File: config.mk
export PLATFORM = ihp-sg13g2
export DESIGN_NAME = fetch_unit_flat
export DESIGN_NICKNAME = d
export VERILOG_FILES = /design/src/rtl/fetch_unit_if.sv /design/src/rtl/fetch_unit.sv /design/src/flat_wrapper.sv
export SDC_FILE = /design/constraint.sdc
export NUM_CORES = 1
export LEC_CHECK = 0
export ABC_AREA = 1
export BUFFER_PORTS_ARGS = -buffer_cell sg13g2_buf_2
export CAP_MARGIN = 20
export CORE_MARGIN = 20
export CORE_UTILIZATION = 45
export CTS_CLUSTER_SIZE = 7
export DETAILED_ROUTE_END_ITERATION = 8
export PLACE_DENSITY_LB_ADDON = 0.1
export RECOVER_POWER = 50
export SYNTH_ARGS = -nofsm -noshare
export SYNTH_HDL_FRONTEND = slang
export SYNTH_SLANG_ARGS = --single-unit
File: constraint.sdc
create_clock -name clk -period 4.5 [get_ports clk]
set_input_delay 0.675 -clock clk [delete_from_list [all_inputs] [get_ports clk]]
set_output_delay 0.675 -clock clk [all_outputs]
set_load 0.02 [all_outputs]
File: src/rtl/fetch_unit_if.sv
// Fetch-stage bus: instruction-memory request/response plus the hand-off to the control unit.
// The master modport is the fetch unit; the slave modport is the memory/core side.
interface fetch_unit_if;
    logic        imem_req_valid;
    logic        imem_req_ready;
    logic [31:0] imem_addr;
    logic        imem_rsp_valid;
    logic [31:0] imem_rsp_data;
    logic [31:0] instr;
    logic        instr_valid;
    logic        instr_ready;
    logic [6:0]  op;
    logic [2:0]  funct3;
    logic        funct7;
    logic        pc_src;
    logic [31:0] imm_ext;
    logic [31:0] pc;
    logic [31:0] pc_plus4;
    logic        fetch_fault;

    modport master (
        output imem_req_valid, imem_addr, instr, instr_valid, op, funct3, funct7,
               pc, pc_plus4, fetch_fault,
        input  imem_req_ready, imem_rsp_valid, imem_rsp_data, instr_ready, pc_src, imm_ext
    );

    modport slave (
        input  imem_req_valid, imem_addr, instr, instr_valid, op, funct3, funct7,
               pc, pc_plus4, fetch_fault,
        output imem_req_ready, imem_rsp_valid, imem_rsp_data, instr_ready, pc_src, imm_ext
    );
endinterface

File: src/rtl/fetch_unit.sv
// Instruction-fetch stage: owns the PC, issues one word fetch at a time, holds the instruction
// until the core accepts it. Define FETCH_MISALIGN_TRAP_EN to trap misaligned branch targets.
module fetch_unit #(
    parameter logic [31:0] RESET_PC = 32'h0000_0000
) (
    input  logic          clk,
    input  logic          rst_n,
    fetch_unit_if.master  bus
);
    typedef enum logic [1:0] {S_REQ, S_WAIT, S_HOLD, S_FAULT} state_e;

    state_e      state_q, state_d;
    logic [31:0] pc_q, pc_d;
    logic [31:0] instr_q, instr_d;
    logic        started_q;
    logic        fault_q;
    logic [31:0] pc_plus4;
    logic [31:0] br_sum;
    logic        req_valid;
    logic        instr_valid;

    assign pc_plus4 = pc_q + 32'd4;
    assign br_sum   = pc_q + bus.imm_ext;

`ifdef FETCH_MISALIGN_TRAP_EN
    logic fault_d;
`else
    assign fault_q = 1'b0;
`endif

    always_comb begin
        state_d     = state_q;
        pc_d        = pc_q;
        instr_d     = instr_q;
        req_valid   = 1'b0;
        instr_valid = 1'b0;
`ifdef FETCH_MISALIGN_TRAP_EN
        fault_d     = fault_q;
`endif
        unique case (state_q)
            S_REQ: begin
                // started_q keeps the request low until the first edge after reset release
                req_valid = started_q;
                if (started_q && bus.imem_req_ready) state_d = S_WAIT;
            end
            S_WAIT: begin
                if (bus.imem_rsp_valid) begin
                    instr_d = bus.imem_rsp_data;
                    state_d = S_HOLD;
                end
            end
            S_HOLD: begin
                instr_valid = 1'b1;
                if (bus.instr_ready) begin
                    state_d = S_REQ;
                    if (bus.pc_src) begin
`ifdef FETCH_MISALIGN_TRAP_EN
                        if (br_sum[1:0] != 2'b00) begin
                            fault_d = 1'b1;
                            state_d = S_FAULT;
                        end else begin
                            pc_d = br_sum;
                        end
`else
                        pc_d = br_sum & ~32'h3;
`endif
                    end else begin
                        pc_d = pc_plus4;
                    end
                end
            end
            S_FAULT: begin
                state_d = S_FAULT;
            end
            default: state_d = S_REQ;
        endcase
    end

    always_ff @(posedge clk or negedge rst_n) begin
        if (!rst_n) begin
            state_q   <= S_REQ;
            pc_q      <= RESET_PC;
            instr_q   <= 32'h0000_0013;
            started_q <= 1'b0;
        end else begin
            state_q   <= state_d;
            pc_q      <= pc_d;
            instr_q   <= instr_d;
            started_q <= 1'b1;
        end
    end

`ifdef FETCH_MISALIGN_TRAP_EN
    always_ff @(posedge clk or negedge rst_n) begin
        if (!rst_n) fault_q <= 1'b0;
        else        fault_q <= fault_d;
    end
`endif

    assign bus.imem_req_valid = req_valid;
    assign bus.imem_addr      = pc_q;
    assign bus.instr          = instr_q;
    assign bus.instr_valid    = instr_valid;
    assign bus.op             = instr_q[6:0];
    assign bus.funct3         = instr_q[14:12];
    assign bus.funct7         = instr_q[30];
    assign bus.pc             = pc_q;
    assign bus.pc_plus4       = pc_plus4;
    assign bus.fetch_fault    = fault_q;
endmodule

File: src/flat_wrapper.sv
// flat-port wrapper written by rule: the top's interface ports become plain ports
module fetch_unit_flat 
#(
    parameter logic [31:0] RESET_PC = 32'h0000_0000
)
  (clk, rst_n, bus_imem_req_valid, bus_imem_addr, bus_instr, bus_instr_valid, bus_op, bus_funct3, bus_funct7, bus_pc, bus_pc_plus4, bus_fetch_fault, bus_imem_req_ready, bus_imem_rsp_valid, bus_imem_rsp_data, bus_instr_ready, bus_pc_src, bus_imm_ext);
  fetch_unit_if bus_i ();
  input  logic clk;
  input  logic rst_n;
  output wire logic [$bits(bus_i.imem_req_valid)-1:0] bus_imem_req_valid;
  output wire logic [$bits(bus_i.imem_addr)-1:0] bus_imem_addr;
  output wire logic [$bits(bus_i.instr)-1:0] bus_instr;
  output wire logic [$bits(bus_i.instr_valid)-1:0] bus_instr_valid;
  output wire logic [$bits(bus_i.op)-1:0] bus_op;
  output wire logic [$bits(bus_i.funct3)-1:0] bus_funct3;
  output wire logic [$bits(bus_i.funct7)-1:0] bus_funct7;
  output wire logic [$bits(bus_i.pc)-1:0] bus_pc;
  output wire logic [$bits(bus_i.pc_plus4)-1:0] bus_pc_plus4;
  output wire logic [$bits(bus_i.fetch_fault)-1:0] bus_fetch_fault;
  input wire logic [$bits(bus_i.imem_req_ready)-1:0] bus_imem_req_ready;
  input wire logic [$bits(bus_i.imem_rsp_valid)-1:0] bus_imem_rsp_valid;
  input wire logic [$bits(bus_i.imem_rsp_data)-1:0] bus_imem_rsp_data;
  input wire logic [$bits(bus_i.instr_ready)-1:0] bus_instr_ready;
  input wire logic [$bits(bus_i.pc_src)-1:0] bus_pc_src;
  input wire logic [$bits(bus_i.imm_ext)-1:0] bus_imm_ext;
  assign bus_imem_req_valid = bus_i.imem_req_valid;
  assign bus_imem_addr = bus_i.imem_addr;
  assign bus_instr = bus_i.instr;
  assign bus_instr_valid = bus_i.instr_valid;
  assign bus_op = bus_i.op;
  assign bus_funct3 = bus_i.funct3;
  assign bus_funct7 = bus_i.funct7;
  assign bus_pc = bus_i.pc;
  assign bus_pc_plus4 = bus_i.pc_plus4;
  assign bus_fetch_fault = bus_i.fetch_fault;
  assign bus_i.imem_req_ready = bus_imem_req_ready;
  assign bus_i.imem_rsp_valid = bus_imem_rsp_valid;
  assign bus_i.imem_rsp_data = bus_imem_rsp_data;
  assign bus_i.instr_ready = bus_instr_ready;
  assign bus_i.pc_src = bus_pc_src;
  assign bus_i.imm_ext = bus_imm_ext;
  fetch_unit #(.RESET_PC(RESET_PC)) u_core (.clk(clk), .rst_n(rst_n), .bus(bus_i));
endmodule
File: ihp-sg13g2_excerpts/config.mk
# Some lines of ihp-sg13g2/config.mk
# The design's config.mk overrides what is set with ?=.
export DONT_USE_CELLS += \
sg13g2_lgcp_1 \
sg13g2_sighold \
sg13g2_slgcp_1 \
sg13g2_dfrbp_2
export MIN_ROUTING_LAYER    ?= Metal2
export MAX_ROUTING_LAYER    ?= Metal5
File: ihp-sg13g2_excerpts/tech.lef
# Some lines of ihp-sg13g2/lef/sg13g2_tech.lef
LAYER Metal2
  TYPE ROUTING ;
  DIRECTION VERTICAL ;
  PITCH 0.48 ;
  WIDTH 0.20 ;
END Metal2
LAYER Metal3
  TYPE ROUTING ;
  DIRECTION HORIZONTAL ;
  PITCH 0.42 ;
  WIDTH 0.20 ;
END Metal3
LAYER Metal4
  TYPE ROUTING ;
  DIRECTION VERTICAL ;
  PITCH 0.48 ;
  WIDTH 0.20 ;
END Metal4
LAYER Metal5
  TYPE ROUTING ;
  DIRECTION HORIZONTAL ;
  PITCH 0.42 ;
  WIDTH 0.20 ;
END Metal5
# Some lines of ihp-sg13g2/lef/sg13g2_stdcell.lef
SITE CoreSite
  CLASS CORE ;
  SIZE 0.48 BY 3.78 ;
END CoreSite
File: ihp-sg13g2_excerpts/setRC.tcl
# Some lines of ihp-sg13g2/setRC.tcl
# kohm/um and pF/um, for estimates until the routed wires are extracted.
set_layer_rc -layer Metal2 -resistance 2.53519E-03 -capacitance 1.69121E-04
set_layer_rc -layer Metal3 -resistance 1.54329E-03 -capacitance 1.82832E-04
set_layer_rc -layer Metal4 -resistance 6.31424E-04 -capacitance 1.66454E-04
set_layer_rc -layer Metal5 -resistance 6.84051E-04 -capacitance 8.57431E-05
set_wire_rc -signal -resistance 2.07259E-03 -capacitance 1.73072E-04
set_wire_rc -clock -resistance 2.48603E-03 -capacitance 1.44812E-04
File: ihp-sg13g2_excerpts/cells.lib
/* Parts of the Liberty data used for synthesis and timing (excerpt, values as in the source).
   Cells: for some kinds of gate, the type with the most instances after synthesis of run 1. It also
   covers part of the worst setup path after layout of run 1. Some of that path's arcs have their
   delay table, with only the index points near the path's slews and loads. Where several tables fit
   an arc's edges, the slowest sets its delay; tables that set no delay on this path are left out.
   Other cells, attributes and tables are omitted. */
/* ihp-sg13g2/lib/sg13g2_stdcell_typ_1p20V_25C.lib */
library (sg13g2_stdcell_typ_1p20V_25C) {
  delay_model : table_lookup;
  capacitive_load_unit (1,pf);
  leakage_power_unit : "1pW";
  time_unit : "1ns";
  voltage_unit : "1V";
  input_threshold_pct_fall : 50;
  input_threshold_pct_rise : 50;
  nom_temperature : 25;
  nom_voltage : 1.2;
  output_threshold_pct_fall : 50;
  output_threshold_pct_rise : 50;
  slew_lower_threshold_pct_fall : 20;
  slew_lower_threshold_pct_rise : 20;
  slew_upper_threshold_pct_fall : 80;
  slew_upper_threshold_pct_rise : 80;
  operating_conditions (sg13g2_stdcell_typ_1p20V_25C) {
    process : 1;
    temperature : 25;
    voltage : 1.2;
  }
  lu_table_template (TIMING_DELAY_7x7ds1) {
    variable_1 : input_net_transition;
    variable_2 : total_output_net_capacitance;
  }
  cell (sg13g2_buf_1) {
    area : 7.2576;
    cell_leakage_power : 110.317;
    pin (X) {
      direction : "output";
      function : "A";
      max_capacitance : 0.3;
    }
    pin (A) {
      direction : "input";
      capacitance : 0.00226339;
      rise_capacitance : 0.00229273;
      fall_capacitance : 0.00223405;
    }
  }
  cell (sg13g2_buf_2) {
    area : 9.072;
    pin (X) {
      direction : "output";
      function : "A";
      max_capacitance : 0.6;
      timing () {
        related_pin : "A";
        timing_sense : positive_unate;
        timing_type : combinational;
        cell_rise (TIMING_DELAY_7x7ds1) {
          index_1 ("0.0186, 0.0966");
          index_2 ("0.001, 0.0468");
          values ( \
            "0.0560683, 0.126202", \
            "0.0935084, 0.164723" \
          );
        }
      }
    }
    pin (A) {
      direction : "input";
      capacitance : 0.00261926;
      rise_capacitance : 0.002663;
      fall_capacitance : 0.00257552;
    }
  }
  cell (sg13g2_dfrbpq_1) {
    area : 48.9888;
    cell_leakage_power : 510.516;
    pin (Q) {
      direction : "output";
      function : "IQ";
      max_capacitance : 0.3;
      timing () {
        related_pin : "CLK";
        timing_sense : non_unate;
        timing_type : rising_edge;
        cell_rise (TIMING_DELAY_7x7ds1) {
          index_1 ("0.0186, 0.0966, 0.174");
          index_2 ("0.039, 0.0648, 0.108");
          values ( \
            "0.264872, 0.336742, 0.456284", \
            "0.303134, 0.374646, 0.494267", \
            "0.328671, 0.400172, 0.519756" \
          );
        }
      }
    }
    pin (CLK) {
      direction : "input";
      capacitance : 0.00276968;
      rise_capacitance : 0.00296935;
      fall_capacitance : 0.00253673;
    }
    pin (D) {
      direction : "input";
      capacitance : 0.00141962;
      rise_capacitance : 0.00140953;
      fall_capacitance : 0.00142972;
    }
    pin (RESET_B) {
      direction : "input";
      capacitance : 0.00508666;
      rise_capacitance : 0.00509659;
      fall_capacitance : 0.00507838;
    }
    ff (IQ,IQN) {
      clear : "RESET_B'";
      clocked_on : "CLK";
      next_state : "D";
    }
  }
  cell (sg13g2_inv_1) {
    area : 5.4432;
    cell_leakage_power : 63.0032;
    pin (Y) {
      direction : "output";
      function : "!(A)";
      max_capacitance : 0.3;
    }
    pin (A) {
      direction : "input";
      capacitance : 0.00286745;
      rise_capacitance : 0.0029192;
      fall_capacitance : 0.00281571;
    }
  }
  cell (sg13g2_inv_2) {
    area : 7.2576;
    pin (Y) {
      direction : "output";
      function : "!(A)";
      max_capacitance : 0.6;
      timing () {
        related_pin : "A";
        timing_sense : negative_unate;
        timing_type : combinational;
        cell_fall (TIMING_DELAY_7x7ds1) {
          index_1 ("0.0186, 0.0966");
          index_2 ("0.001, 0.0468");
          values ( \
            "0.0173028, 0.0716669", \
            "0.0342181, 0.117249" \
          );
        }
      }
    }
    pin (A) {
      direction : "input";
      capacitance : 0.00567488;
      rise_capacitance : 0.0057764;
      fall_capacitance : 0.00557335;
    }
  }
  cell (sg13g2_nand2_1) {
    area : 7.2576;
    cell_leakage_power : 81.2456;
    pin (Y) {
      direction : "output";
      function : "!(A*B)";
      max_capacitance : 0.3;
    }
    pin (A) {
      direction : "input";
      capacitance : 0.00288593;
      rise_capacitance : 0.00292764;
      fall_capacitance : 0.00284422;
    }
    pin (B) {
      direction : "input";
      capacitance : 0.00297812;
      rise_capacitance : 0.00309603;
      fall_capacitance : 0.0028602;
    }
  }
  cell (sg13g2_nand3_1) {
    area : 9.072;
    pin (Y) {
      direction : "output";
      function : "!(A*B*C)";
      max_capacitance : 0.3;
      timing () {
        related_pin : "A";
        timing_sense : negative_unate;
        timing_type : combinational;
        cell_fall (TIMING_DELAY_7x7ds1) {
          index_1 ("0.0186, 0.0966, 0.174");
          index_2 ("0.001, 0.0234");
          values ( \
            "0.0439296, 0.180243", \
            "0.0694206, 0.217081", \
            "0.0856332, 0.252329" \
          );
        }
      }
    }
    pin (A) {
      direction : "input";
      capacitance : 0.00287977;
      rise_capacitance : 0.00291574;
      fall_capacitance : 0.0028438;
    }
    pin (B) {
      direction : "input";
      capacitance : 0.00300949;
      rise_capacitance : 0.00311491;
      fall_capacitance : 0.00290407;
    }
    pin (C) {
      direction : "input";
      capacitance : 0.00297917;
      rise_capacitance : 0.00310025;
      fall_capacitance : 0.00285809;
    }
  }
  cell (sg13g2_nor2_2) {
    area : 10.8864;
    pin (Y) {
      direction : "output";
      function : "!(A+B)";
      max_capacitance : 0.3;
      timing () {
        related_pin : "B";
        timing_sense : negative_unate;
        timing_type : combinational;
        cell_rise (TIMING_DELAY_7x7ds1) {
          index_1 ("0.0186, 0.0966");
          index_2 ("0.001, 0.0234, 0.039");
          values ( \
            "0.0310609, 0.0993172, 0.144975", \
            "0.0515849, 0.133242, 0.179925" \
          );
        }
      }
    }
    pin (A) {
      direction : "input";
      capacitance : 0.00580332;
      rise_capacitance : 0.0057576;
      fall_capacitance : 0.00584904;
    }
    pin (B) {
      direction : "input";
      capacitance : 0.00560432;
      rise_capacitance : 0.00575112;
      fall_capacitance : 0.00545751;
    }
  }
  cell (sg13g2_o21ai_1) {
    area : 9.072;
    cell_leakage_power : 126.64;
    pin (Y) {
      direction : "output";
      function : "!((A1+A2)*B1)";
      max_capacitance : 0.3;
    }
    pin (A1) {
      direction : "input";
      capacitance : 0.00337155;
      rise_capacitance : 0.00346418;
      fall_capacitance : 0.00327892;
    }
    pin (A2) {
      direction : "input";
      capacitance : 0.0033406;
      rise_capacitance : 0.00352754;
      fall_capacitance : 0.00315366;
    }
    pin (B1) {
      direction : "input";
      capacitance : 0.00320963;
      rise_capacitance : 0.00329962;
      fall_capacitance : 0.00311964;
    }
  }
  cell (sg13g2_xor2_1) {
    area : 14.5152;
    pin (X) {
      direction : "output";
      function : "(A^B)";
      max_capacitance : 0.3;
      timing () {
        related_pin : "B";
        timing_sense : positive_unate;
        timing_type : combinational;
        when : "!A";
        cell_fall (TIMING_DELAY_7x7ds1) {
          index_1 ("0.0186, 0.0966, 0.174");
          index_2 ("0.001, 0.0234");
          values ( \
            "0.0809645, 0.141876", \
            "0.112178, 0.174534", \
            "0.133433, 0.197358" \
          );
        }
      }
    }
    pin (A) {
      direction : "input";
      capacitance : 0.00574527;
      rise_capacitance : 0.00581365;
      fall_capacitance : 0.00567688;
    }
    pin (B) {
      direction : "input";
      capacitance : 0.00513561;
      rise_capacitance : 0.00521677;
      fall_capacitance : 0.00505445;
    }
  }
}
; Word level (Yosys, flattened, before mapping)
; Cells that the tools add are included.
; Widths: inputs -> output; s select.
[word_totals]
register_bits = 67
in_bits = 70
output_inout_bits = 142
word_cells = 24
[op_classes]
addsub = 2
n_eq_ne = 6
muxes = 7
n_reduce_logical = 5
[op_table]
columns = cell, n
row1 = $add 32x3->32 const B, 1
row2 = $add 32x32->32, 1
row3 = $mux 32, 1
row4 = $pmux 2 s4, 1
row5 = $mux 2, 3
row6 = $eq 2x2->1 const B, 2
row7 = $ne 2x2->1 const B, 2
row8 = $reduce_and 2->1, 2
row9 = $reduce_and 3->1, 1
row10 = $eq 2x1->1 const B, 1
row11 = $logic_not 2->1, 1
row12 = $mux 1, 2
row13 = $ne 2x1->1 const B, 1
row14 = $logic_and 1x1->1, 1

; Logic depth before layout (Yosys ltp)
; Gate-level depths: netlist of run 1.
[depth]
word_depth = 3
mapped_depth = 35
ltp_nobuf = 35

; Worst setup path after synthesis of run 1
; No wires, ideal clock.
[synth_path]
path_type = flip-flop to output port
from = register u_core.pc_q[2], in the netlist u_core.bus.imem_addr[2]
to = output port bus_pc_plus4[31]
arrival_ns = 2.541
required_time_ns = 3.825
path_slack_ns = 1.284
path_stages_with_launch = 29
path_buffers = 0
cell_sequence = dfrbpq_1 -> nand2_2 -> nor3_2 -> nand2_2 -> nor2_2 -> inv_2 -> nor2_2 -> inv_2 -> nor3_2 -> nand2_2 -> nor2_2 -> nand3_1 -> nor2_2 -> nand4_1 -> nand3b_1 -> nor2_2 -> inv_2 -> nor2_2 -> inv_2 -> nor2_2 -> inv_2 -> nor3_2 -> nand2_2 -> nor2_2 -> inv_2 -> nor3_2 -> nand2_2 -> xor2_1 -> inv_1
[synth_via]
elab_chain_cells = 1
[synth_rtl]
columns = item, line_no
row1 = "start, declared", fetch_unit.sv:13  ; logic [31:0] pc_q, pc_d;
row2 = "start signal, assigned", fetch_unit.sv:87  ; pc_q <= pc_d;
row3 = $add 32x3->32, fetch_unit.sv:22  ; assign pc_plus4 = pc_q + 32'd4;
row4 = "end, declared", flat_wrapper.sv:18  ; output wire logic [$bits(bus_i.pc_plus4)-1:0] bus_pc_plus4;
; Every way passes these cells.

; Final worst setup path of run 1
; Same ends and word-level chain as after synthesis.

; Cells and area after synthesis of run 1, for the excerpt's cell types
[synth_cells_by_type]
columns = cell_type, n, total_area_um2
row1 = nand2_1, 114, 827.4
row2 = inv_1, 77, 419.1
row3 = dfrbpq_1, 65, 3184.3
row4 = buf_1, 61, 442.7
row5 = o21ai_1, 54, 489.9
row6 = nand3_1, 29, 263.1
row7 = inv_2, 11, 79.8
row8 = nor2_2, 8, 87.1
row9 = xor2_1, 5, 72.6
row10 = other types (23), 221, 2598.1
row11 = total, 645, 8464.0

; Cell delays on the worst setup path of the routed design of run 1
; Loads are pin plus wire capacitance. Wire resistance can move a delay away from a plain table lookup.
[layout_path_start]
path_type = flip-flop to output port
launch_clk_at_ns = 0.3284
[layout_arcs]
columns = cell_type, arc, edge_in_out, input_wire_delay_ns, input_transition_ns, output_load_pF, arc_delay_ns
row1 = dfrbpq_1, CLK -> Q, rise -> rise, 0.0000, 0.0342, 0.0426, 0.2822
row2 = nand2_2, A -> Y, rise -> fall, 0.0007, 0.1776, 0.0165, 0.1102
row3 = nor3_2, C -> Y, fall -> rise, 0.0002, 0.0835, 0.0154, 0.1325
row4 = nand2_2, A -> Y, rise -> fall, 0.0002, 0.1339, 0.0144, 0.0933
row5 = nor2_2, B -> Y, fall -> rise, 0.0001, 0.0706, 0.0142, 0.0901
row6 = inv_2, A -> Y, rise -> fall, 0.0002, 0.0806, 0.0065, 0.0400
row7 = nor2_2, B -> Y, fall -> rise, 0.0000, 0.0261, 0.0153, 0.0774
row8 = inv_2, A -> Y, rise -> fall, 0.0002, 0.0827, 0.0097, 0.0459
row9 = nor3_2, C -> Y, fall -> rise, 0.0001, 0.0307, 0.0194, 0.1335
row10 = nand2_2, A -> Y, rise -> fall, 0.0004, 0.1529, 0.0196, 0.1134
row11 = nor2_2, B -> Y, fall -> rise, 0.0003, 0.0886, 0.0094, 0.0797
row12 = nand3_1, A -> Y, rise -> fall, 0.0000, 0.0655, 0.0140, 0.1419
row13 = [... 6 more ...], -, -, -, -, -, -
row14 = inv_2, A -> Y, rise -> fall, 0.0001, 0.0731, 0.0061, 0.0373
row15 = nor2_2, B -> Y, fall -> rise, 0.0000, 0.0243, 0.0133, 0.0704
row16 = inv_2, A -> Y, rise -> fall, 0.0002, 0.0740, 0.0095, 0.0432
row17 = nor3_2, C -> Y, fall -> rise, 0.0001, 0.0291, 0.0151, 0.1133
row18 = nand2_2, A -> Y, rise -> fall, 0.0002, 0.1287, 0.0129, 0.0876
row19 = nor2_2, B -> Y, fall -> rise, 0.0002, 0.0656, 0.0134, 0.0858
row20 = inv_2, A -> Y, rise -> fall, 0.0001, 0.0770, 0.0103, 0.0453
row21 = nor3_2, C -> Y, fall -> rise, 0.0001, 0.0307, 0.0198, 0.1352
row22 = nand2_2, A -> Y, rise -> fall, 0.0002, 0.1547, 0.0086, 0.0805
row23 = xor2_1, B -> X, fall -> fall, 0.0001, 0.0584, 0.0073, 0.1142
row24 = inv_1, A -> Y, fall -> rise, 0.0000, 0.0695, 0.0042, 0.0447
row25 = buf_2, A -> X, rise -> rise, 0.0000, 0.0346, 0.0267, 0.1030
[layout_path_end]
arrival_ns = 3.3429
required_time_ns = 3.8250
path_slack_ns = 0.4821

==> reports/summary.json, run 1 <==
{
  "timing": {
    "finalSetupViolCount": 0,
    "pins_over_their_fanout_limit": 1,
    "rsz0062_at_grt": "false",
    "clock-skew-final_ps": 5.45,
    "max_freq_mhz": 249,
    "hold_viol": 0,
    "worst_pin_slew_ps": 264,
    "final.setup.tns_ps": 0,
    "finalCriticalPeriod_ps": 4020,
    "worst_case_headroom_to_the_max_slew_limit_pct": 89.5,
    "layout_worst_path_cycle_share_pct": 89.3,
    "number_of_pins_exceeding_their_max_slew_limit_in_the_final_report": 0
  },
  "synthesis": {
    "synth_top_cell_by_area": "dfrbpq_1",
    "sequential_area_share_after_synthesis_pct": 37.6,
    "synth.top_cells.by_area": "dfrbpq_1 38%, nand2_1 9.8%, mux2_1 6.2%",
    "synth.cell_area_mm2": 0.00846,
    "ys_seq_elements": 65,
    "ys_warn_count": 1,
    "synth_cells": 645,
    "synth.avg_cell_area_um2": 13.1,
    "synth_cell_type_count": 32,
    "synth_top_area_share_pct": 37.6
  },
  "clock_network": {
    "h-tree-depth": 4,
    "holdBufCountCts": 0,
    "clockRootBuffer": "buf_4",
    "tritoncts.num_buffers": 17,
    "insertion_delay_of_the_later_clocked_pin_in_the_worst_skew_pair_ps": 330,
    "post_cts.resized_instances": 0,
    "cts_setup_buffers": 0,
    "tritoncts": "built",
    "clk_transition_reported_paths_ps": 30,
    "clk_path_buf_depth": 2,
    "cts.sink_count": 65
  },
  "floorplan": {
    "core_area_mm2": 0.0181,
    "die_area_mm2": 0.0314,
    "pin_count": 212,
    "tapCellCount": 0,
    "die_w_um": 177,
    "die_h_um": 177,
    "floorplan.initialDensity_pct": 46.8,
    "std_cell_rows": 35
  },
  "detailed_routing": {
    "drt-vias-per-instance": 5.26,
    "drt-metal2-wl_um": 10300,
    "dr_wl_metal3_um": 9280,
    "detailedRoute.firstIterationViolations": 203,
    "drt_pre_antenna_iters": 4,
    "detail-route-antenna-nets": 0,
    "routed_wirelength_um": 19900,
    "detailroute.wirelength.metal4_um": 283,
    "route.detailed.drc": 0,
    "wl_per_cell_um": 23.5,
    "vias": 4467
  },
  "global_route": {
    "via_count_of_the_first_global_routing_pass": 4689,
    "antenna_found_initial": 0,
    "grt_overflow": 0,
    "global_route_wire_length_before_repair_um": 30400,
    "grt_max_degree": 17,
    "grt_use_total_pct": 8.49
  },
  "critical_path": {
    "setup.worst_path.end_class": "primary output",
    "crit_required_ps": 3830,
    "path_common_cell": "nor2_2",
    "path_class": "flop to primary output",
    "cp_slowest_stage_delay_ps": 280,
    "cpMaxStageDelayCell": "dfrbpq_1",
    "critPathMaxFanout": 7,
    "worstPathArrival_ps": 3340,
    "critical_path.startpoint_type": "flop"
  },
  "place": {
    "post-dp-hpwl_um": 16800,
    "dpl-instance-area_mm2": 0.0100,
    "port_buffers": 202,
    "place_congestion": 0.570
  },
  "layout": {
    "multiInputGateArea_mm2": 0.00425,
    "fillers": 1086,
    "areaGrowthSynthToFinish_pct": 22.7,
    "cell_area_after_layout_mm2": 0.0104,
    "most_frequent_standard_cell_in_the_layout_excluding_fill_and_tap_cells": "buf_2",
    "commonest_cells_after_routing_fill_and_taps_aside": "135 x buf_2, 115 x nand2_1, 95 x buf_1",
    "layout-drive-gt1-share_pct": 22.7,
    "layout.area.seq_mm2": 0.00318,
    "antennaDiodeCount": 0,
    "finalNetCount": 906
  },
  "outcome": {
    "run_status": "complete, but fails checks",
    "failing_checks": "fanout limit"
  },
  "pwr": {
    "power_leakage_nw": 526,
    "ir_worst_vdd_uv": 1950,
    "pwr_density_cell_mw_per_mm2": 125,
    "design_power_total_mw": 1.30
  },
  "flow_run": {
    "cap_viol_max_count": 0
  },
  "hold_path": {
    "min-delay-path-class": "flop to flop"
  }
}
## final cells by class
type                            count  area share, %
Clock buffer                       17           3.77
Multi-Input combinational cell    425           40.9
Timing Repair Buffer              230           18.4
Clock inverter                     15          0.786
Tie cell                            8          0.559
Sequential cell                    65           30.7
Inverter                           89           4.89
## routing by layer
| layer | share of wire, % | track usage [%] | vias to the layer above |
|---|---|---|---|
| Metal4 | 1.4 | 0 | 0 |
| Metal1 | - | - | 2435 |
| Metal3 | 47 | 13.8 | 59 |
| Metal5 | 0 | 0 | - |
| Metal2 | 52 | 20.9 | 1973 |
## kinds of logic (layout without fill, tap and decap cells)
kind of cell    after synthesis  after routing  share of synthesized area [%]
simple gates                253            253                           25.3
buf+inv                     153            351                           12.0
compound gates              107            107                           12.6
flops                        65             65                           37.6
xor+xnor                     36             36                           6.17
mux                          29             29                           6.22
other cells                   2              8                          0.171
## critical path, delay by kind of cell (launching register included)
kind	cells	cell delay (ps)
xor gates and xnor gates	1	110
buffers and inverters	8	400
DFF	1	280
and+or+nand+nor	20	2200
## stage by stage
step	util (%)	instances	setup slack, ps	hold WS (ps)
4_1_cts	58.1	849	441	296
6_report	57.4	849	482	300
3_3_place_gp	55.5	817	846	284
3_5_place_dp	55.5	817	813	285
5_1_grt	57.4	849	68.4	325
2_1_floorplan	-	651	1280	268
## path summary, 6_finish.rpt
path | from | endpoint | slack, ps | cells after the start
setup / recovery | u_core.bus.imem_addr[2]$_DFFE_PN0P_ | bus_pc_plus4[31] | 480 | 29
hold / removal | u_core.bus.instr[4]$_DFFE_PN1P_ | u_core.bus.instr[4]$_DFFE_PN1P_ | 300 | 2
setup reg to reg | u_core.bus.imem_addr[2]$_DFFE_PN0P_ | u_core.bus.imem_addr[31]$_DFFE_PN0P_ | 1340 | 30
hold reg to reg | u_core.bus.instr[4]$_DFFE_PN1P_ | u_core.bus.instr[4]$_DFFE_PN1P_ | 300 | 2
max in group asynchronous | rst_n | u_core.bus.imem_addr[21]$_DFFE_PN0P_ | 2760 | 5
min in group asynchronous | rst_n | u_core.bus.instr[12]$_DFFE_PN0P_ | 680 | 1
## cells in the mapped netlist, drive strengths merged
cell,count
and2,2
and3,1
o21ai,54
mux2,29
nand3b,3
xor2,5
tielo,1
nand2b,42
nand2,130
a21oi,27
nand3,29
nor3,5
or2,1
buf,64
nor2b,4
tiehi,1
a22oi,4
a21o,22
nor2,34
dfrbpq,65
nand4,2
inv,89
xnor2,31
## flip-flops by register name, summed over array words and instances (netlist names)
signal / count
u_core.state_q: 2
u_core.started_q: 1
u_core.bus.instr: 32
u_core.bus.imem_addr: 30
## report_power, final
part | total [mW] | internal, mW | switching, mW
registers | 0.748 | 0.748 | 0.000123
clock network | 0.462 | 0.278 | 0.184
logic | 0.0891 | 0.0390 | 0.0499
No activity file was read; power rests on OpenSTA's default activity.
==> run 2, diff against run 1 <==
- BUFFER_PORTS_ARGS: -buffer_cell sg13g2_buf_2 -> not set
- DONT_BUFFER_PORTS: not set -> 1
- HOLD_SLACK_MARGIN: not set -> 0.1
==> reports/summary.json, run 2 (synthesis results as in run 1) <==
{
  "floorplan": {
    "pin_count": {"value": 212, "change": "unchanged"},
    "floorplan.initialDensity": {"value": 46.8, "unit": "%", "change": "unchanged"},
    "die_w": {"value": 177, "unit": "um", "change": "unchanged"},
    "core_area": {"value": 0.0181, "unit": "mm2", "change": "unchanged"},
    "die_h": {"value": 177, "unit": "um", "change": "unchanged"},
    "tapCellCount": {"value": 0, "change": "unchanged"},
    "die_area": {"value": 0.0314, "unit": "mm2", "change": "unchanged"},
    "std_cell_rows": {"value": 35, "change": "unchanged"}
  },
  "place": {
    "dp_slack": {"value": 682, "unit": "ps", "change": "-131 ps"},
    "post-dp-hpwl": {"value": 13900, "unit": "um", "change": "-17%"},
    "port_buffers": {"value": 0, "change": "-100%"},
    "place_congestion": {"value": 0.544, "change": "-4.5%"}
  },
  "timing": {
    "layout_worst_path_cycle_share": {"value": 90.5, "unit": "%", "change": "+1.2 points"},
    "finalSetupViolCount": {"value": 0, "change": "unchanged"},
    "clock-skew-final": {"value": 10.4, "unit": "ps", "change": "+4.99 ps"},
    "number_of_pins_exceeding_their_max_slew_limit_in_the_final_report": {"value": 0, "change": "unchanged"},
    "hold_viol": {"value": 0, "change": "unchanged"},
    "pins_over_their_fanout_limit": {"value": 1, "change": "unchanged"},
    "max_freq": {"value": 246, "unit": "MHz", "change": "-1.3%"},
    "worst_pin_slew": {"value": 332, "unit": "ps", "change": "+67.4 ps"},
    "timing.final.ws_setup": {"value": 428, "unit": "ps", "change": "-54.3 ps"},
    "rsz0062_at_grt": "false",
    "worst_case_headroom_to_the_max_slew_limit": {"value": 86.8, "unit": "%", "change": "-2.7 points"},
    "finalCriticalPeriod": {"value": 4070, "unit": "ps", "change": "+54.3 ps"},
    "final.setup.tns": {"value": 0, "unit": "ps", "change": "unchanged"}
  },
  "outcome": {
    "run_status": "complete, but fails checks",
    "failing_checks": "fanout limit"
  },
  "critical_path": {
    "path_class": "flop to primary output",
    "critPathMaxFanout": {"value": 5, "change": "-2"},
    "crit_required": {"value": 3830, "unit": "ps", "change": "about the same"},
    "critical_path.startpoint_type": "flop",
    "path_common_cell": "nor2_2",
    "setup.worst_path.end_class": "primary output",
    "cpMaxStageDelayCell": "dfrbpq_1",
    "cp_slowest_stage_delay": {"value": 350, "unit": "ps", "change": "+70 ps"},
    "timing.critical_path.max_delay_family": "simple AND/OR/NAND/NOR gates",
    "worstPathArrival": {"value": 3400, "unit": "ps", "change": "+60 ps"},
    "cp.buffers_inverters": {"value": 8, "change": "unchanged"}
  },
  "clock_network": {
    "clk_path_buf_depth": {"value": 2, "change": "unchanged"},
    "cts.sink_count": {"value": 65, "change": "unchanged"},
    "tritoncts.num_buffers": {"value": 17, "change": "unchanged"},
    "holdBufCountCts": {"value": 0, "change": "unchanged"},
    "cts_setup_buffers": {"value": 0, "change": "unchanged"},
    "h-tree-depth": {"value": 4, "change": "unchanged"},
    "post_cts.resized_instances": {"value": 0, "change": "unchanged"},
    "clockRootBuffer": "buf_4",
    "tritoncts": "built",
    "insertion_delay_of_the_later_clocked_pin_in_the_worst_skew_pair": {"value": 330, "unit": "ps", "change": "about the same"},
    "clk_transition_reported_paths": {"value": 30, "unit": "ps", "change": "about the same"}
  },
  "detailed_routing": {
    "detail-route-antenna-nets": {"value": 0, "change": "unchanged"},
    "routed_wirelength": {"value": 17600, "unit": "um", "change": "-12%"},
    "vias": {"value": 3806, "change": "-15%"},
    "detailedRoute.firstIterationViolations": {"value": 123, "change": "-39%"},
    "drt-vias-per-instance": {"value": 6.01, "change": "+14%"},
    "route.detailed.drc": {"value": 0, "change": "unchanged"},
    "wl_per_cell": {"value": 27.7, "unit": "um", "change": "+18%"},
    "drt_pre_antenna_iters": {"value": 4, "change": "unchanged"}
  },
  "hold_path": {
    "min-delay-path-class": "flop to flop"
  },
  "flow_run": {
    "cap_viol_max_count": {"value": 0, "change": "unchanged"}
  },
  "layout": {
    "finalNetCount": {"value": 690, "change": "-24%"},
    "antennaDiodeCount": {"value": 0, "change": "unchanged"},
    "layout-drive-gt1-share": {"value": 9.32, "unit": "%", "change": "-13 points"},
    "commonest_cells_after_routing_fill_and_taps_aside": "116 x nand2_1, 92 x inv_1, 64 x dfrbpq_1",
    "areaGrowthSynthToFinish_pct": 1.29,
    "most_frequent_standard_cell_in_the_layout_excluding_fill_and_tap_cells": "nand2_1",
    "largest_register_ffs": {"value": 32, "change": "unchanged"}
  },
  "global_route": {
    "grt_overflow": {"value": 0, "change": "unchanged"},
    "grt_max_degree": {"value": 66, "change": "+49"},
    "via_count_of_the_first_global_routing_pass": {"value": 3831, "change": "-18%"},
    "antenna_found_initial": {"value": 0, "change": "unchanged"},
    "global_route_wire_length_before_repair": {"value": 26100, "unit": "um", "change": "-14%"},
    "grt_use_total": {"value": 7.45, "unit": "%", "change": "-1.0 points"}
  },
  "pwr": {
    "power_leakage": {"value": 632, "unit": "nW", "change": "+20%"},
    "design_power_total": {"value": 1.27, "unit": "mW", "change": "-2.3%"},
    "pwr_density_cell": {"value": 148, "unit": "mW/mm2", "change": "+18%"},
    "ir_worst_vdd": {"value": 1690, "unit": "uV", "change": "-13%"}
  }
}
## run 2: worst paths after layout
| kind | start | to | slack, ps | depth (start not counted) |
|---|---|---|---|---|
| setup / recovery | u_core.bus.imem_addr[4]$_DFFE_PN0P_ | bus_pc_plus4[31] | 430 | 28 |
| hold / removal | u_core.bus.instr[0]$_DFFE_PN1P_ | u_core.bus.instr[0]$_DFFE_PN1P_ | 290 | 2 |
| setup reg to reg | u_core.bus.imem_addr[4]$_DFFE_PN0P_ | u_core.bus.imem_addr[30]$_DFFE_PN0P_ | 1120 | 30 |
| hold reg to reg | u_core.bus.instr[0]$_DFFE_PN1P_ | u_core.bus.instr[0]$_DFFE_PN1P_ | 290 | 2 |
| max in group asynchronous | rst_n | u_core.bus.imem_addr[16]$_DFFE_PN0P_ | 3990 | 0 |
| min in group asynchronous | rst_n | u_core.bus.instr[12]$_DFFE_PN0P_ | 440 | 0 |
## run 2: layout make-up
| class | instances | area [um2] |
|---|---|---|
| repair buffers | 14 | 102 |
| multi-input cells | 425 | 4240 |
| clock buffers | 17 | 392 |
| flip-flops and latches | 65 | 3190 |
| clock inverters | 15 | 81.6 |
| inverters | 89 | 510 |
| tie cells | 8 | 58.1 |
| fillers | 1099 | 9530 |
## run 2: per-layer routing
metal	global-route usage [%]	vias up	share of wire, %	wire [um]
Metal5	0	-	0	0
Metal3	12.6	47	48	8500
Metal1	-	2004	-	-
Metal4	0.0583	0	1.3	232
Metal2	17.8	1755	50	8830
## run 2: where the power goes
part           switching, mW  total [mW]  internal (mW)
clock                  0.189       0.467          0.278
combinational         0.0308      0.0536         0.0227
sequential          0.000130       0.749          0.749
total                  0.220        1.27           1.05
## run 2: stage by stage
stage | utilization, % | cells | hold WS [ps] | area [um2]
after global placement | 44.8 | 601 | 287 | 8100
after CTS | 47.4 | 633 | 295 | 8580
after floorplan | - | 651 | 268 | 8510
after global routing | 47.4 | 633 | 307 | 8570
after detailed placement | 44.8 | 601 | 284 | 8100
final | 47.4 | 633 | 293 | 8570
## run 2: worst register-to-register path, delay by kind of cell (launching register included)
family | cells | stage delay, ps
buffers and inverters | 8 | 430
AO/OA/AOI/OAI | 1 | 70
XOR/XNOR | 1 | 310
flip-flops | 1 | 350
AND/OR/NAND/NOR | 20 | 2120
==> run 3, diff against run 2 <==
- CORE_MARGIN: 20 -> not set
- PLACE_DENSITY_LB_ADDON: 0.1 -> not set
==> reports/summary.json, run 3 (synthesis results as in run 1) <==
{
  "outcome": {
    "run_status": "complete, but fails checks",
    "failing_checks": "fanout limit"
  },
  "critical_path": {
    "timing.rr.start": "u_core.bus.imem_addr[3]$_DFFE_PN0P_",
    "cpMaxStageDelayCell": "dfrbpq_2",
    "path_common_cell": "nor2_2",
    "path_class": "flop to primary output",
    "cp.buffers_inverters": {"value": 7, "change": "-1"},
    "setup.worst_path.end_class": "primary output",
    "worstPathArrival": {"value": 3350, "unit": "ps", "change": "-50 ps"},
    "critical_path.startpoint_type": "flop",
    "crit-reg2reg-capture": "u_core.bus.imem_addr[30]$_DFFE_PN0P_",
    "timing.critical_path.max_delay_family": "simple AND/OR/NAND/NOR gates",
    "logic_depth_of_the_worst_register_to_register_path": {"value": 30, "change": "unchanged"},
    "r2r_slack": {"value": 1140, "unit": "ps", "change": "+20 ps"},
    "cp_slowest_stage_delay": {"value": 290, "unit": "ps", "change": "-60 ps"},
    "crit_required": {"value": 3830, "unit": "ps", "change": "about the same"},
    "critPathMaxFanout": {"value": 7, "change": "+2"}
  },
  "floorplan": {
    "die_area": {"value": 0.0296, "unit": "mm2", "change": "-5.6%"},
    "tapCellCount": {"value": 0, "change": "unchanged"},
    "die_h": {"value": 172, "unit": "um", "change": "-2.8%"},
    "floorplan.initialDensity": {"value": 46.8, "unit": "%", "change": "unchanged"},
    "core_area": {"value": 0.0181, "unit": "mm2", "change": "unchanged"},
    "die_w": {"value": 172, "unit": "um", "change": "-2.8%"},
    "std_cell_rows": {"value": 35, "change": "unchanged"},
    "pin_count": {"value": 212, "change": "unchanged"}
  },
  "detailed_routing": {
    "detail-route-antenna-nets": {"value": 0, "change": "unchanged"},
    "wl_per_cell": {"value": 27.3, "unit": "um", "change": "-1.5%"},
    "drt_pre_antenna_iters": {"value": 4, "change": "unchanged"},
    "drt-vias-per-instance": {"value": 5.96, "change": "-0.84%"},
    "routed_wirelength": {"value": 17300, "unit": "um", "change": "-1.6%"},
    "vias": {"value": 3768, "change": "-1.0%"},
    "route.detailed.drc": {"value": 0, "change": "unchanged"},
    "detailedRoute.firstIterationViolations": {"value": 155, "change": "+26%"}
  },
  "global_route": {
    "grt_max_degree": {"value": 66, "change": "unchanged"},
    "antenna_found_initial": {"value": 0, "change": "unchanged"},
    "grt_overflow": {"value": 0, "change": "unchanged"},
    "grt_use_total": {"value": 7.73, "unit": "%", "change": "+0.28 points"},
    "via_count_of_the_first_global_routing_pass": {"value": 3872, "change": "+1.1%"},
    "global_route_wire_length_before_repair": {"value": 26100, "unit": "um", "change": "about the same"}
  },
  "layout": {
    "finalNetCount": {"value": 689, "change": "-0.14%"},
    "antennaDiodeCount": {"value": 0, "change": "unchanged"},
    "areaGrowthSynthToFinish": {"value": 1.29, "unit": "%", "change": "unchanged"},
    "commonest_cells_after_routing_fill_and_taps_aside": "115 x nand2_1, 92 x inv_1, 62 x dfrbpq_1",
    "layout-drive-gt1-share": {"value": 9.81, "unit": "%", "change": "+0.49 points"},
    "most_frequent_standard_cell_in_the_layout_excluding_fill_and_tap_cells": "nand2_1",
    "fillers": {"value": 1083, "change": "-1.5%"},
    "largest_register_ffs": {"value": 32, "change": "unchanged"},
    "cell_area_after_layout": {"value": 0.00857, "unit": "mm2", "change": "unchanged"}
  },
  "pwr": {
    "cellInternalPower": {"value": 1.05, "unit": "mW", "change": "about the same"},
    "pwr_density_cell": {"value": 148, "unit": "mW/mm2", "change": "-0.28%"},
    "ir_worst_vdd": {"value": 2280, "unit": "uV", "change": "+35%"},
    "part_of_the_total_power_dissipated_in_sequential_elements": {"value": 59.2, "unit": "%", "change": "+0.2 points"},
    "clkPwrFrac": {"value": 36.6, "unit": "%", "change": "-0.2 points"},
    "power.switching_fraction": {"value": 17.1, "unit": "%", "change": "-0.25 points"},
    "p_comb_share": {"value": 4.3, "unit": "%", "change": "about the same"},
    "power_leakage": {"value": 635, "unit": "nW", "change": "+0.45%"},
    "power_dissipated_by_switching_net_loads": {"value": 0.216, "unit": "mW", "change": "-1.7%"}
  },
  "timing": {
    "finalSetupViolCount": {"value": 0, "change": "unchanged"},
    "worst_pin_slew": {"value": 330, "unit": "ps", "change": "-1.04 ps"},
    "layout_worst_path_cycle_share": {"value": 89.5, "unit": "%", "change": "-1.0 points"},
    "worst_case_headroom_to_the_max_slew_limit": {"value": 86.8, "unit": "%", "change": "about the same"},
    "timing.final.ws_setup": {"value": 474, "unit": "ps", "change": "+46.7 ps"},
    "hold_viol": {"value": 0, "change": "unchanged"},
    "max_freq": {"value": 248, "unit": "MHz", "change": "+1.2%"},
    "final.setup.tns": {"value": 0, "unit": "ps", "change": "unchanged"},
    "rsz0062_at_grt": "false",
    "clock-skew-final": {"value": 6.67, "unit": "ps", "change": "-3.78 ps"},
    "pins_over_their_fanout_limit": {"value": 1, "change": "unchanged"},
    "number_of_pins_exceeding_their_max_slew_limit_in_the_final_report": {"value": 0, "change": "unchanged"},
    "finalCriticalPeriod": {"value": 4030, "unit": "ps", "change": "-46.7 ps"}
  },
  "clock_network": {
    "insertion_delay_of_the_later_clocked_pin_in_the_worst_skew_pair": {"value": 330, "unit": "ps", "change": "about the same"},
    "post_cts.resized_instances": {"value": 0, "change": "unchanged"},
    "tritoncts.num_buffers": {"value": 17, "change": "unchanged"},
    "holdBufCountCts": {"value": 0, "change": "unchanged"},
    "cts.sink_count": {"value": 65, "change": "unchanged"},
    "cts_setup_buffers": {"value": 0, "change": "unchanged"},
    "clockRootBuffer": "buf_4",
    "h-tree-depth": {"value": 4, "change": "unchanged"},
    "clk_transition_reported_paths": {"value": 30, "unit": "ps", "change": "about the same"},
    "tritoncts": "built",
    "clk_path_buf_depth": {"value": 2, "change": "unchanged"}
  },
  "place": {
    "dp_slack": {"value": 651, "unit": "ps", "change": "-31.4 ps"},
    "dpl-instance-area": {"value": 0.00810, "unit": "mm2", "change": "about the same"},
    "post-dp-hpwl": {"value": 13700, "unit": "um", "change": "-1.6%"},
    "place_congestion": {"value": 0.547, "change": "+0.51%"},
    "port_buffers": {"value": 0, "change": "unchanged"}
  },
  "hold_path": {
    "min-delay-start": "u_core.bus.instr[4]$_DFFE_PN1P_",
    "min-delay-path-class": "flop to flop",
    "worst_hold_path.endpoint": "u_core.bus.instr[4]$_DFFE_PN1P_",
    "hold_depth": {"value": 2, "change": "unchanged"}
  },
  "flow_run": {
    "cap_viol_max_count": {"value": 0, "change": "unchanged"}
  }
}
-- run 3: changes by cell type in the layout (fill, tap and decap cells not counted), sizes merged --
cell,change
buf,-1
-- run 3: tightest hold or removal path, stage by stage (launching register included) --
cell	delay, ps
dfrbpq_1	180
nand2_1	40
o21ai_1	50
-- run 3: worst max-delay path by stage --
stage | start | cells after the start | to | slack (ps)
2_1_floorplan | u_core.bus.imem_addr[2]$_DFFE_PN0P_ | 28 | bus_pc_plus4[31] | 1280
3_3_place_gp | u_core.bus.imem_addr[3]$_DFFE_PN0P_ | 28 | bus_pc_plus4[31] | 730
3_5_place_dp | u_core.bus.imem_addr[3]$_DFFE_PN0P_ | 28 | bus_pc_plus4[31] | 650
4_1_cts | u_core.bus.imem_addr[3]$_DFFE_PN0P_ | 28 | bus_pc_plus4[31] | 290
5_1_grt | u_core.bus.imem_addr[3]$_DFFE_PN0P_ | 28 | bus_pc_plus4[31] | 50
6_report | u_core.bus.imem_addr[3]$_DFFE_PN0P_ | 28 | bus_pc_plus4[31] | 470
-- run 3: final cells by class --
cell class	instances	area, um2	area share [%]
Timing Repair Buffer	13	94.3	1.10
Clock buffer	17	392	4.57
Clock inverter	15	81.6	0.952
Multi-Input combinational cell	425	4250	49.5
Tie cell	8	58.1	0.677
Inverter	89	510	5.95
Sequential cell	65	3190	37.2
-- run 3: routing by layer --
metal   wire, um  part of all wire (%)  vias to the layer above  GRT usage, %
Metal5         2                 0.012                        -             0
Metal4       208                   1.2                        2        0.0307
Metal3      8670                    50                       67          13.7
Metal2      8390                    49                     1699          17.5
Metal1         -                     -                     2000             -
-- run 3: per-stage QoR --
step	std cells	hold WS, ps	util, %	power (mW)
floorplan	651	268	-	0.808
global placement	600	281	44.7	0.808
detailed placement	600	291	44.7	0.809
CTS	632	302	47.4	1.28
global route	632	316	47.4	1.31
finish	632	306	47.4	1.27
-- run 3: power by group through the flow --
stage / combinational, mW / clock, mW / sequential [mW]
6_report: 0.0538 / 0.463 / 0.749
5_1_grt: 0.0612 / 0.503 / 0.748
4_1_cts: 0.0532 / 0.478 / 0.748
3_5_place_dp: 0.0531 / 0 / 0.756
3_3_place_gp: 0.0518 / 0 / 0.756
2_1_floorplan: 0.0517 / 0 / 0.756
